--- config.mk ---
export PLATFORM = ihp-sg13g2
export DESIGN_NAME = legv8_multicycle_control
export DESIGN_NICKNAME = d
export VERILOG_FILES = /design/src/rtl/legv8_multicycle_control.sv
export SDC_FILE = /design/constraint.sdc
export NUM_CORES = 1
export LEC_CHECK = 0
export BUFFER_PORTS_ARGS = -buffer_cell sg13g2_buf_4
export CORE_AREA = 22 22 90 93
export CTS_CLUSTER_SIZE = 8
export DETAILED_ROUTE_END_ITERATION = 16
export DIE_AREA = 0 0 112 115
export PLACE_DENSITY = 0.91
export SLEW_MARGIN = 5
export SYNTH_ARGS = -nofsm -noshare
export SYNTH_HDL_FRONTEND = slang
export SYNTH_SLANG_ARGS = --single-unit
--- constraint.sdc ---
create_clock -name clk -period 1.6 [get_ports clk]
set_clock_uncertainty 0.05 [all_clocks]
set_input_delay 0.16 -clock clk [delete_from_list [all_inputs] [get_ports clk]]
set_output_delay 0.16 -clock clk [all_outputs]
set_load 0.1 [all_outputs]
--- src/rtl/legv8_multicycle_control.sv ---
// Multi-cycle LEGv8 control FSM: sequences fetch/decode/execute/memory/writeback,
// handshakes with the shared memory via mem_ready and traps illegal opcodes and stalls.
module legv8_multicycle_control #(
    parameter int OPCODE_W    = 11,
    parameter int MEM_TIMEOUT = 15,
    parameter int ENABLE_CBNZ = 1,
    parameter int ENABLE_B    = 1
) (
    input  logic                clk,
    input  logic                rst_n,
    input  logic [OPCODE_W-1:0] opcode,
    input  logic                zero,
    input  logic                mem_ready,
    output logic                reg2loc,
    output logic                alu_src_a,
    output logic [1:0]          alu_src_b,
    output logic [1:0]          alu_op,
    output logic                mem_read,
    output logic                mem_write,
    output logic                i_or_d,
    output logic                ir_write,
    output logic                pc_write,
    output logic                pc_write_cond,
    output logic                branch_nz,
    output logic                pc_src,
    output logic                mem_to_reg,
    output logic                reg_write,
    output logic                illegal,
    output logic                timeout,
    output logic [3:0]          state
);

    // state | meaning
    // FETCH 0 | read IR, PC+4 | DECODE 1 | classify, branch target | EXEC_R 2 | R-type ALU
    // ADDR 3 | address calc | WB_R 4 | ALU writeback | MEM_RD 5 / MEM_WR 6 | data access
    // BR_COND 7 | CBZ/CBNZ | BR_UNCOND 8 | B | FAULT 9 | trapped | WB_LD 10 | load writeback
    typedef enum logic [3:0] {
        S_FETCH = 4'd0, S_DECODE = 4'd1, S_EXEC_R = 4'd2, S_ADDR = 4'd3,
        S_WB_R = 4'd4, S_MEM_RD = 4'd5, S_MEM_WR = 4'd6, S_BR_COND = 4'd7,
        S_BR_UNCOND = 4'd8, S_FAULT = 4'd9, S_WB_LD = 4'd10
    } state_t;

    typedef enum logic [2:0] {
        C_NONE, C_RTYPE, C_LDUR, C_STUR, C_CBZ, C_CBNZ, C_B
    } cls_t;

    localparam logic [7:0] WAIT_LIM = 8'(MEM_TIMEOUT);

    state_t     state_q, state_d, mem_next;
    cls_t       cls_q, cls_d, dec_cls;
    logic [7:0] wait_q, wait_d;
    logic       illegal_q, illegal_d, timeout_q, timeout_d;
    logic       mem_wait;
    logic [10:0] op11;

    assign op11 = opcode[OPCODE_W-1 -: 11];

    always_comb begin
        dec_cls = C_NONE;
        casez (op11)
            11'b1??0101?000: dec_cls = C_RTYPE;
            11'b11111000010: dec_cls = C_LDUR;
            11'b11111000000: dec_cls = C_STUR;
            11'b10110100???: dec_cls = C_CBZ;
            11'b10110101???: dec_cls = (ENABLE_CBNZ != 0) ? C_CBNZ : C_NONE;
            11'b000101?????: dec_cls = (ENABLE_B != 0) ? C_B : C_NONE;
            default:         dec_cls = C_NONE;
        endcase
    end

    always_comb begin
        state_d       = state_q;
        cls_d         = cls_q;
        wait_d        = wait_q;
        illegal_d     = illegal_q;
        timeout_d     = timeout_q;
        mem_wait      = 1'b0;
        mem_next      = S_FETCH;
        reg2loc       = 1'b0;
        alu_src_a     = 1'b0;
        alu_src_b     = 2'b00;
        alu_op        = 2'b00;
        mem_read      = 1'b0;
        mem_write     = 1'b0;
        i_or_d        = 1'b0;
        ir_write      = 1'b0;
        pc_write      = 1'b0;
        pc_write_cond = 1'b0;
        branch_nz     = 1'b0;
        pc_src        = 1'b0;
        mem_to_reg    = 1'b0;
        reg_write     = 1'b0;

        case (state_q)
            S_FETCH: begin
                mem_read = 1'b1;
                mem_wait = 1'b1;
                mem_next = S_DECODE;
                if (mem_ready) begin
                    ir_write  = 1'b1;
                    pc_write  = 1'b1;
                    alu_src_b = 2'b01;
                end
            end
            S_DECODE: begin
                alu_src_b = 2'b11;
                reg2loc   = (dec_cls == C_STUR) || (dec_cls == C_CBZ) || (dec_cls == C_CBNZ);
                cls_d     = dec_cls;
                case (dec_cls)
                    C_RTYPE:        state_d = S_EXEC_R;
                    C_LDUR, C_STUR: state_d = S_ADDR;
                    C_CBZ, C_CBNZ:  state_d = S_BR_COND;
                    C_B:            state_d = S_BR_UNCOND;
                    default: begin
                        state_d   = S_FAULT;
                        illegal_d = 1'b1;
                    end
                endcase
            end
            S_EXEC_R: begin
                alu_src_a = 1'b1;
                alu_op    = 2'b10;
                state_d   = S_WB_R;
            end
            S_WB_R: begin
                reg_write = 1'b1;
                state_d   = S_FETCH;
            end
            S_ADDR: begin
                alu_src_a = 1'b1;
                alu_src_b = 2'b10;
                state_d   = (cls_q == C_LDUR) ? S_MEM_RD : S_MEM_WR;
            end
            S_MEM_RD: begin
                mem_read = 1'b1;
                i_or_d   = 1'b1;
                mem_wait = 1'b1;
                mem_next = S_WB_LD;
            end
            S_WB_LD: begin
                reg_write  = 1'b1;
                mem_to_reg = 1'b1;
                state_d    = S_FETCH;
            end
            S_MEM_WR: begin
                mem_write = 1'b1;
                i_or_d    = 1'b1;
                reg2loc   = 1'b1;
                mem_wait  = 1'b1;
                mem_next  = S_FETCH;
            end
            S_BR_COND: begin
                reg2loc       = 1'b1;
                alu_src_a     = 1'b1;
                alu_op        = 2'b01;
                pc_write_cond = 1'b1;
                pc_src        = 1'b1;
                branch_nz     = (cls_q == C_CBNZ);
                state_d       = S_FETCH;
            end
            S_BR_UNCOND: begin
                pc_write = 1'b1;
                pc_src   = 1'b1;
                state_d  = S_FETCH;
            end
            S_FAULT: state_d = S_FAULT;
            default: state_d = S_FETCH;
        endcase

        // A ready on the limit cycle wins over the timeout.
        if (mem_wait) begin
            if (mem_ready) begin
                wait_d  = 8'd0;
                state_d = mem_next;
            end else if (wait_q == WAIT_LIM) begin
                state_d   = S_FAULT;
                timeout_d = 1'b1;
            end else begin
                wait_d = wait_q + 8'd1;
            end
        end

        if ((state_d != state_q) &&
            ((state_d == S_FETCH) || (state_d == S_MEM_RD) || (state_d == S_MEM_WR)))
            wait_d = 8'd0;
    end

    always_ff @(posedge clk) begin
        if (!rst_n) begin
            state_q   <= S_FETCH;
            cls_q     <= C_NONE;
            wait_q    <= 8'd0;
            illegal_q <= 1'b0;
            timeout_q <= 1'b0;
        end else begin
            state_q   <= state_d;
            cls_q     <= cls_d;
            wait_q    <= wait_d;
            illegal_q <= illegal_d;
            timeout_q <= timeout_d;
        end
    end

    assign state   = state_q;
    assign illegal = illegal_q;
    assign timeout = timeout_q;

endmodule
# Yosys cells after proc, flatten, opt, wreduce, memory -nomap -nowiden
# Index checks and enable logic that the tools add are counted.
[totals]
wordCells = 86
regBits = 17
input_bits = 15
[op_classes]
reduce_logical = 21
bitwise_logic = 3
n_mux = 27
eq_ne = 29
addsub = 1
[ops]
columns = ["operator", "n"]
rows = [
  ["$eq A4 B3 Y1 const B", 6],
  ["$eq A8 B8 Y1 const B", 3],
  ["$eq A11 B11 Y1 const B", 2],
  ["$pmux W4 S5", 1],
  ["$pmux W3 S6", 1],
  ["$mux W8", 2],
  ["$pmux W4 S4", 1],
  ["$reduce_or A2 Y1", 8],
  ["$mux W1", 13],
  ["$eq A3 B3 Y1 const B", 4],
  ["$eq A4 B4 Y1 const B", 3],
  ["$mux W4", 3],
  ["$eq A3 B2 Y1 const B", 3],
  ["$add A8 B1 Y8 const B", 1],
  ["$eq A4 B2 Y1 const B", 2],
  ["$eq A8 B4 Y1 const B", 1],
  ["$logic_not A4 Y1", 2],
  ["$pmux W4 S2", 1],
  ["$eq A6 B3 Y1 const B", 1],
  ["$pmux W2 S3", 1],
  ["$reduce_or A3 Y1", 2],
  ["$reduce_or A6 Y1", 1],
  ["$eq A4 B1 Y1 const B", 1],
  ["$logic_or A1 B1 Y1", 4],
  ["other kinds (10)", 14],
]

# Longest topological paths before layout
# Gate-level depths: netlist of the first run.
[logic_depth]
depth_word = 14
ltp_mapped = 8
mapped_depth_nobuf = 6

# Worst setup path after synthesis of the first run
# No wires, ideal clock.
[synth_path]
path_kind = "reg2out"
from = "reg state_q[3], in the netlist state[3]"
to = "out branch_nz"
path_stages_with_launch = 5
setup_slack_ps = -1051
arrival_ps = 2441
path_cell_list = "dfrbpq_1 buf_2 nand2b_1 nor3_1 and4_1"
[synth_via]
elab_chain_cells = 2
[synth_lines]
columns = ["element", "line_no", "source"]
rows = [
  ["start: declaration", "49", "state_t state_q, state_d, mem_next;"],
  ["start signal: assignment", "196", "state_q <= state_d;"],
  ["$eq A4 B3 Y1", "94", "case (state_q)"],
  ["$mux W1", "94", ""],
  ["end: declaration", "24", "output logic branch_nz,"],
]
# Every way passes these cells.

# Worst setup path after layout of the first run
[layout_path]
from = "reg state_q[0], in the netlist state[0]"
to = "out branch_nz"
# The elaborated chain is that of the path after synthesis.

==> impl_metrics.json, run 1 <==
{
  "final-seq-area_um2": 840,
  "critical_path_depth": 5,
  "insertedDiodeCount": 0,
  "gpl.final_weighted_congestion": 0.515,
  "netSwitchingFraction_pct": 28.5,
  "route.vias.total": 1477,
  "layout-drive-gt1-share_pct": 25.3,
  "clock_latency_ns": 0.19,
  "final.setup.tns_ns": 0,
  "buffer_ports.inserted": 35,
  "synthDominantAreaCellType": "sg13g2_dfrbpq_1",
  "drt_wl_total_mm": 5.40,
  "final_nets": 263,
  "die-area_um2": 12900,
  "yosysSeqAreaShare_pct": 34.9,
  "detail_route.first_pass.iterations": 4,
  "peakVddDrop_mv": 2.97,
  "synth.most_common_cell": "sg13g2_o21ai_1",
  "fillerInstances": 244,
  "critical_path.startpoint_type": "flop",
  "critPathBufInv": 3,
  "post-synth-top-area-fraction_pct": 34.9,
  "cts_sink_cnt": 17,
  "post_synthesis_cell_area_um2": 2390,
  "hpwlAfterDp_mm": 4.53,
  "power_density_of_the_placed_cells_nw_per_um2": 335,
  "avgSynthCellArea_um2": 13.2,
  "fanout_violations": 0,
  "timing.final.crit_period_ns": 1.46,
  "cellLeakagePower_nw": 105,
  "cts_made_buffers": 5,
  "final-setup-viol-count": 0,
  "global_route.usage.total_pct": 6.32,
  "fin_crit_sh_pct": 91.1,
  "row_count": 18,
  "rsz0062_at_grt": "no",
  "ctsHtreeMaxLevel": 2,
  "synth-seq-cells": 17,
  "post_place_setup_slack_ns": 0.137,
  "grt_pass1_wl_mm": 9.07,
  "clock_tree.buffer_depth": 2,
  "detail_route.vias_per_cell": 5.93,
  "grt.overflow.total": 0,
  "pwr-share-clk_pct": 15.4,
  "critical_path.cell_chain": "buf_1 -> inv_1 -> nor3_2 -> and4_2 -> buf_4",
  "initial_utilization_pct": 51.9,
  "worst_hold_path.num_cells": 3,
  "post_drt_wl_per_cell_um": 21.7,
  "dominantRegCellSynth": "sg13g2_dfrbpq_1",
  "critPathTopFamily": "buffers and inverters",
  "drc_errors": 0,
  "drtIter0Drc": 66,
  "hold_vio_cnt_final": 0,
  "antenna_found_initial": 0,
  "ant_nets": 0,
  "synth.top_cells.by_count": "sg13g2_o21ai_1, sg13g2_a21oi_1, sg13g2_dfrbpq_1",
  "synth.yosys.warnings": 1,
  "pin_count_of_the_biggest_net_entering_global_routing": 9,
  "layout.core_utilization_pct": 69.3,
  "critical_path_class": "reg -> out",
  "dpl-instance-area_um2": 3100,
  "vias_in_the_first_global_route": 1505,
  "p_seq_share_pct": 57.6,
  "ys_top_cells_by_area": "sg13g2_dfrbpq_1, sg13g2_o21ai_1, sg13g2_a21oi_1",
  "critPathMaxStageDelay_ns": 0.25,
  "slew_limit_fails": 0,
  "ports_placed_on_the_boundary": 37,
  "finish.instance_area_um2": 3190,
  "cts_tree": "built",
  "synth_cell_type_count": 31,
  "net-switching-power_uw": 305,
  "fmax_ghz": 0.686,
  "path_clk_slew_ns": 0.06,
  "internal_power_uw": 764,
  "crit_path_max_fanout": 8,
  "hold_path_class": "in -> reg",
  "status": "finished, final reports clean",
  "well_tap_count": 0,
  "fp.dieH_um": 115,
  "cap_viol_max_count": 0,
  "multiInputGateArea_um2": 1470,
  "cp_data_required_time_ns": 1.39,
  "comb_power_share_pct": 27.0,
  "timing.critical_path.slowest_stage_cell": "sg13g2_dfrbpq_2",
  "critPathCaptureType": "output port",
  "headroom_to_the_max_slew_limit_pct": 87.9,
  "floorplan.core_area_um2": 4600,
  "cts_root_buf": "sg13g2_buf_2",
  "reg2reg_depth": 6,
  "syn_inst": 181,
  "die_w_um": 112,
  "timing.critical_path.arrival_ns": 1.25,
  "timing.final.ws_setup_ns": 0.142,
  "worst_slew_pin_slew_ns": 0.303,
  "syn_to_final_growth_pct": 33.6
}
path summary, 6_finish.rpt:
check / start / to / slack (ns)
min reg2reg: timeout / timeout / 0.24
max: state[0] / branch_nz / 0.14
min: rst_n / cls_q[0] / 0.10
max reg2reg: state[0] / wait_q[6] / 0.20
registers in the layout, indices dropped and copies added, names as in the netlist:
register	flops
timeout	1
wait_q	8
illegal	1
cls_q	3
state	4
power by group through the flow:
stage | combinational [mW] | clock [mW] | sequential [mW]
floorplan | 0.183 | 0 | 0.645
global placement | 0.283 | 0 | 0.624
detailed placement | 0.287 | 0 | 0.625
CTS | 0.287 | 0.170 | 0.615
global route | 0.311 | 0.189 | 0.617
finish | 0.289 | 0.164 | 0.616
what timing repair did:
item,in CTS,in global routing
gates resized for setup,0,3
hold buffers,0,0
endpoints found under the setup margin,0,4
setup buffers,0,2
logic make-up after synthesis:
family | count (synthesis) | synth area share, %
compound gates | 49 | 20.4
xor+xnor | 2 | 1.21
buf+inv | 19 | 5.39
flops | 17 | 34.9
other cells | 1 | 0.304
simple gates | 93 | 37.8
cells in the final DEF, fill, tap and decap left out, drive strengths merged, types with 3 or more instances in the layout:
cell    synthesis  final
nor3           12     12
or2             4      4
and3            5      5
buf             8     57
nand2b         10     10
nand4           3      3
a21oi          19     19
a22oi           5      5
nand2          10     10
o21ai          19     19
a221oi          4      4
tiehi           1     17
inv            11     14
dfrbpq         17     17
nand3           7      7
nor4            7      7
nor2           17     17
nor2b           6      6
and2            7      7
routing by layer:
| metal | wire length [µm] | GRT usage (%) |
|---|---|---|
| Metal2 | 2880 | 17.0 |
| Metal3 | 2190 | 8.99 |
| Metal4 | 317 | 0.625 |
| Metal5 | 3 | 0 |
per-stage QoR:
step	power, mW	hold slack, ns	std cells
2_1_floorplan	0.828	0.197	197
3_3_place_gp	0.907	0.232	239
3_5_place_dp	0.912	0.234	239
4_1_cts	1.07	0.0929	247
5_1_grt	1.12	0.0805	249
6_report	1.07	0.103	249
worst min-delay path, cell delays in order:
cell	delay, ns
sg13g2_buf_4	0.07
sg13g2_o21ai_1	0.05
sg13g2_a21oi_1	0.03
layout make-up:
type,count,share of cell area (%)
Timing Repair Buffer,52,19.8
Tie cell,17,3.87
Clock inverter,3,0.512
Inverter,11,1.93
Clock buffer,5,1.42
Multi-Input combinational cell,144,46.1
Sequential cell,17,26.3
Power figures use the tool's default switching activity.
==> run 2, diff against run 1 <==
- MAX_ROUTING_LAYER: unset -> Metal4
==> run 2 against run 1 <==
Effect of this change:
- setup slack improved by 0.0053 ns
- sequential share of layout area did not move
- combinational power barely moved
- clock-buffer cell count did not move
- critical path depth did not move
- largest power group unchanged
==> impl_metrics.json, run 2 (synthesis gave the netlist of run 1 again) <==
{
  "drtIter0Drc": 76,
  "pin_count_of_the_biggest_net_entering_global_routing": 9,
  "buffer_ports.inserted": 35,
  "headroom_to_the_max_slew_limit_pct": 88.1,
  "hold_vio_cnt_final": 0,
  "critPathBufInv": 3,
  "antenna_found_initial": 0,
  "detail_route.vias_per_cell": 5.96,
  "grt_pass1_wl_mm": 9.10,
  "clock_latency_ns": 0.19,
  "post_place_setup_slack_ns": 0.137,
  "fin_crit_sh_pct": 90.8,
  "cts_made_buffers": 5,
  "power_density_of_the_placed_cells_nw_per_um2": 335,
  "worst_hold_slack_ns": 0.100,
  "vias_in_the_first_global_route": 1511,
  "gpl.final_weighted_congestion": 0.640,
  "drc_errors": 0,
  "global_route.usage.total_pct": 8.88,
  "status": "finished, final reports clean",
  "initial_utilization_pct": 51.9,
  "ctsHtreeMaxLevel": 2,
  "slew_limit_fails": 0,
  "worst_hold_path.num_cells": 3,
  "final_common_cell": "sg13g2_buf_4",
  "peakVddDrop_mv": 2.97,
  "critPathCaptureType": "output port",
  "cellLeakagePower_nw": 105,
  "reg2reg_depth": 6,
  "worst_hold_endpoint": "cls_q[2]",
  "crit_path_max_fanout": 8,
  "critPathMaxStageDelay_ns": 0.25,
  "cts_tree": "built",
  "detail_route.first_pass.iterations": 4,
  "r2r_setup_slack_ns": 0.20,
  "hold_path_class": "in -> reg",
  "ports_placed_on_the_boundary": 37,
  "cts_root_buf": "sg13g2_buf_2",
  "critical_path.cell_chain": "buf_1 -> inv_1 -> nor3_2 -> and4_2 -> buf_4",
  "highest_count_cells_in_the_layout_ignoring_fill_and_taps": "sg13g2_buf_4, sg13g2_o21ai_1, sg13g2_a21oi_1",
  "rr_endpoint": "wait_q[6]",
  "fp.dieH_um": 115,
  "die-area_um2": 12900,
  "hp-start": "rst_n",
  "worst_slew_pin_slew_ns": 0.299,
  "insertedDiodeCount": 0,
  "cap_viol_max_count": 0,
  "critPathTopFamily": "buffers and inverters",
  "critical_path.startpoint_type": "flop",
  "final_nets": 263,
  "path_clk_slew_ns": 0.06,
  "fmax_ghz": 0.688,
  "ctsHoldBuffers": 0,
  "fanout_violations": 0,
  "cts_sink_cnt": 17,
  "route.vias.total": 1483,
  "largest-register": "wait_q",
  "syn_to_final_growth_pct": 33.6,
  "clock_tree.buffer_depth": 2,
  "hpwlAfterDp_mm": 4.53,
  "rsz0062_at_grt": "no",
  "row_count": 18,
  "layout-drive-gt1-share_pct": 25.3,
  "well_tap_count": 0,
  "critical_path_class": "reg -> out",
  "cp_data_required_time_ns": 1.39,
  "die_w_um": 112,
  "grt.overflow.total": 0,
  "largest_register_ffs": 8,
  "timing.final.ws_setup_ns": 0.147,
  "timing.critical_path.slowest_stage_cell": "sg13g2_dfrbpq_2",
  "critical_path.reg2reg.startpoint": "state[0]",
  "drt_wl_total_mm": 5.40,
  "timing.final.crit_period_ns": 1.45,
  "final.setup.tns_ns": 0,
  "post_drt_wl_per_cell_um": 21.7,
  "layout.core_utilization_pct": 69.3,
  "fillerInstances": 244,
  "timing.critical_path.arrival_ns": 1.24,
  "ant_nets": 0,
  "floorplan.core_area_um2": 4600,
  "final-setup-viol-count": 0
}
-- run 2: area by class of cell --
type                            instances  area [µm²]  area share, %
Inverter                               11        61.7           1.93
Clock buffer                            5        45.4           1.42
Multi-Input combinational cell        144        1470           46.1
Timing Repair Buffer                   52         633           19.8
Sequential cell                        17         840           26.3
Clock inverter                          3        16.3          0.512
Tie cell                               17         123           3.87
-- run 2: timing repair --
| item | in CTS | in global routing |
|---|---|---|
| resized for setup | 0 | 3 |
| setup buffers | 0 | 2 |
| endpoints found under the setup margin | 0 | 4 |
-- run 2: worst max-delay path by stage --
stage                  start         to  slack, ns  cells after the start
CTS                 state[1]    reg2loc       0.04                      7
global route        state[1]    reg2loc       0.01                      7
detailed placement  state[2]  wait_q[6]       0.14                      7
floorplan           state[3]  branch_nz      -0.29                      4
global placement    state[2]  wait_q[6]       0.18                      7
finish              state[0]  branch_nz       0.15                      5
-- run 2: power by group --
part	switching, mW	internal [mW]
Sequential	0.0150	0.601
Combinational	0.194	0.0955
Clock	0.0976	0.0677
Total	0.306	0.764
-- run 2: metrics by stage --
step	total power, mW	instance area, µm²	instances
after floorplan	0.828	2570	197
after global placement	0.907	3100	239
final	1.07	3190	249
after global routing	1.12	3190	249
after CTS	1.07	3160	247
after detailed placement	0.912	3100	239
-- run 2: tightest hold or removal path: stages --
cell and delay [ns]:
sg13g2_buf_4 0.07, sg13g2_o21ai_1 0.04, sg13g2_a21oi_1 0.04
-- run 2: per-layer routing --
| layer | vias to the layer above | track usage, % | wire length [µm] | share of wire, % |
|---|---|---|---|---|
| Metal1 | 774 | - | - | - |
| Metal2 | 657 | 17.1 | 2920 | 54 |
| Metal3 | 52 | 9.01 | 2190 | 41 |
| Metal4 | 0 | 0.507 | 283 | 5.2 |
| Metal5 | - | - | 0 | 0 |
==> run 3, diff against run 2 <==
- CORE_AREA: 22 22 90 93 -> 20 20 88 91
- DIE_AREA: 0 0 112 115 -> 0 0 108 111
==> run 3 against run 2 <==
Effect of this change:
- core utilization is essentially flat
- die area decreased by 6.9%
- critical path depth up 1
- highest routed layer unchanged
- register-to-register slack got worse by 0.02 ns
- largest power group unchanged
- largest cell class unchanged
- clock-buffer cell count unchanged
==> impl_metrics.json, run 3 (synthesis gave the netlist of run 1 again) <==
{
  "fanout_violations": 0,
  "critical_path.reg2reg.startpoint": "state[0]",
  "buffer_ports.inserted": 35,
  "row_count": 18,
  "highest_count_cells_in_the_layout_ignoring_fill_and_taps": "sg13g2_buf_4, sg13g2_o21ai_1, sg13g2_a21oi_1",
  "vias_in_the_first_global_route": 1448,
  "layout.core_utilization_pct": 69.3,
  "fin_crit_sh_pct": 91.4,
  "worst_slew_pin_slew_ns": 0.353,
  "worst_hold_slack_ns": 0.0969,
  "hold_vio_cnt_final": 0,
  "die-area_um2": 12000,
  "detail_route.first_pass.iterations": 4,
  "headroom_to_the_max_slew_limit_pct": 85.9,
  "final_common_cell": "sg13g2_buf_4",
  "hpwlAfterDp_mm": 4.34,
  "gpl.final_weighted_congestion": 0.618,
  "path_clk_slew_ns": 0.06,
  "pin_count_of_the_biggest_net_entering_global_routing": 9,
  "drtIter0Drc": 110,
  "drt_wl_total_mm": 5.31,
  "fin_total_pwr_mw": 1.07,
  "reg2reg_depth": 7,
  "final_nets": 262,
  "finish.instance_area_um2": 3190,
  "clock_latency_ns": 0.19,
  "cts_sink_cnt": 17,
  "syn_to_final_growth_pct": 33.5,
  "ports_placed_on_the_boundary": 37,
  "cp_data_required_time_ns": 1.39,
  "cts_root_buf": "sg13g2_buf_2",
  "global_route.usage.total_pct": 9.13,
  "hold_path_class": "in -> reg",
  "ctsHtreeMaxLevel": 2,
  "grt_pass1_wl_mm": 8.83,
  "dpl-instance-area_um2": 3100,
  "initial_utilization_pct": 51.9,
  "power_density_of_the_placed_cells_nw_per_um2": 336,
  "final-setup-viol-count": 0,
  "ant_nets": 0,
  "cts_made_buffers": 5,
  "critical_path.cell_chain": "buf_2 -> nand2b_1 -> buf_1 -> nor3_2 -> and4_2 -> buf_4",
  "critPathCaptureType": "output port",
  "insertedDiodeCount": 0,
  "detail_route.vias_per_cell": 5.97,
  "critical_path_class": "reg -> out",
  "timing.critical_path.slowest_stage_cell": "sg13g2_dfrbpq_2",
  "largest-register": "wait_q",
  "cap_viol_max_count": 0,
  "grt.overflow.total": 0,
  "cts_tree": "built",
  "layout-drive-gt1-share_pct": 25.4,
  "floorplan.core_area_um2": 4600,
  "drc_errors": 0,
  "rsz0062_at_grt": "no",
  "die_w_um": 108,
  "post_drt_wl_per_cell_um": 21.4,
  "timing.critical_path.to": "branch_nz",
  "peakVddDrop_mv": 2.19,
  "timing.final.crit_period_ns": 1.46,
  "antenna_found_initial": 0,
  "cellLeakagePower_nw": 107,
  "timing.critical_path.arrival_ns": 1.25,
  "critical_path_startpoint": "state[2]",
  "largest_register_ffs": 8,
  "status": "finished, final reports clean",
  "fp.dieH_um": 111,
  "fmax_ghz": 0.684,
  "r2r_setup_slack_ns": 0.18,
  "well_tap_count": 0,
  "critical_path.startpoint_type": "flop",
  "route.vias.total": 1480,
  "slew_limit_fails": 0,
  "critPathMaxStageDelay_ns": 0.24,
  "rr_endpoint": "wait_q[2]",
  "clock_tree.buffer_depth": 2,
  "crit_path_max_fanout": 6
}
run 3: cell count changes in the layout (fill, tap and decap cells not counted):
cell             before  now
sg13g2_buf_2          6    7
sg13g2_buf_8          0    1
sg13g2_buf_1         16   14
sg13g2_nand2b_1       7    8
sg13g2_nand2b_2       3    2
sg13g2_buf_4         35   34
run 3: area by class of cell:
type | count | area [µm²]
multi-input combinational | 144 | 1470
fill | 243 | 1420
sequential | 17 | 840
timing repair buffer | 51 | 637
tie | 17 | 123
inverter | 11 | 61.7
clock buffer | 5 | 45.4
clock inverter | 3 | 16.3
run 3: how the worst min path moves through the flow:
stage	startpoint	to	slack [ns]	cells past startpoint
2_1_floorplan	rst_n	cls_q[0]	0.20	2
3_3_place_gp	timeout	timeout	0.23	2
3_5_place_dp	timeout	timeout	0.24	2
4_1_cts	rst_n	cls_q[2]	0.09	3
5_1_grt	rst_n	cls_q[2]	0.08	3
6_report	rst_n	cls_q[2]	0.1	3
run 3: report_power, final:
group	switching [mW]	internal, mW	total, mW
registers	0.0131	0.601	0.614
logic	0.196	0.0950	0.291
clock network	0.0997	0.0678	0.167
run 3: per-layer routing:
| layer | global-route usage, % | vias up | wire [µm] |
|---|---|---|---|
| Metal1 | - | 772 | - |
| Metal4 | 0 | 0 | 279 |
| Metal2 | 18.5 | 655 | 2870 |
| Metal5 | - | - | 0 |
| Metal3 | 8.96 | 53 | 2160 |
run 3: critical path: cells and delay by family, from the launching register on:
kind	cells	cell delay, ns
flip-flops	1	0.24
AND/OR/NAND/NOR	3	0.40
buffers and inverters	3	0.42
run 3: timing repair:
action	4_1_cts	5_1_grt
hold endpoints to repair	0	0
setup buffers	0	1
setup endpoints to repair	0	2
hold buffers	0	0
resized for setup	0	4
run 3: stage by stage:
stage	worst slack, ns	TNS (ns)	std cells
4_1_cts	0.0275	0	247
3_3_place_gp	0.113	0	239
6_report	0.138	0	248
5_1_grt	0.0224	0	248
2_1_floorplan	-0.287	-0.801	197
3_5_place_dp	0.0881	0	239
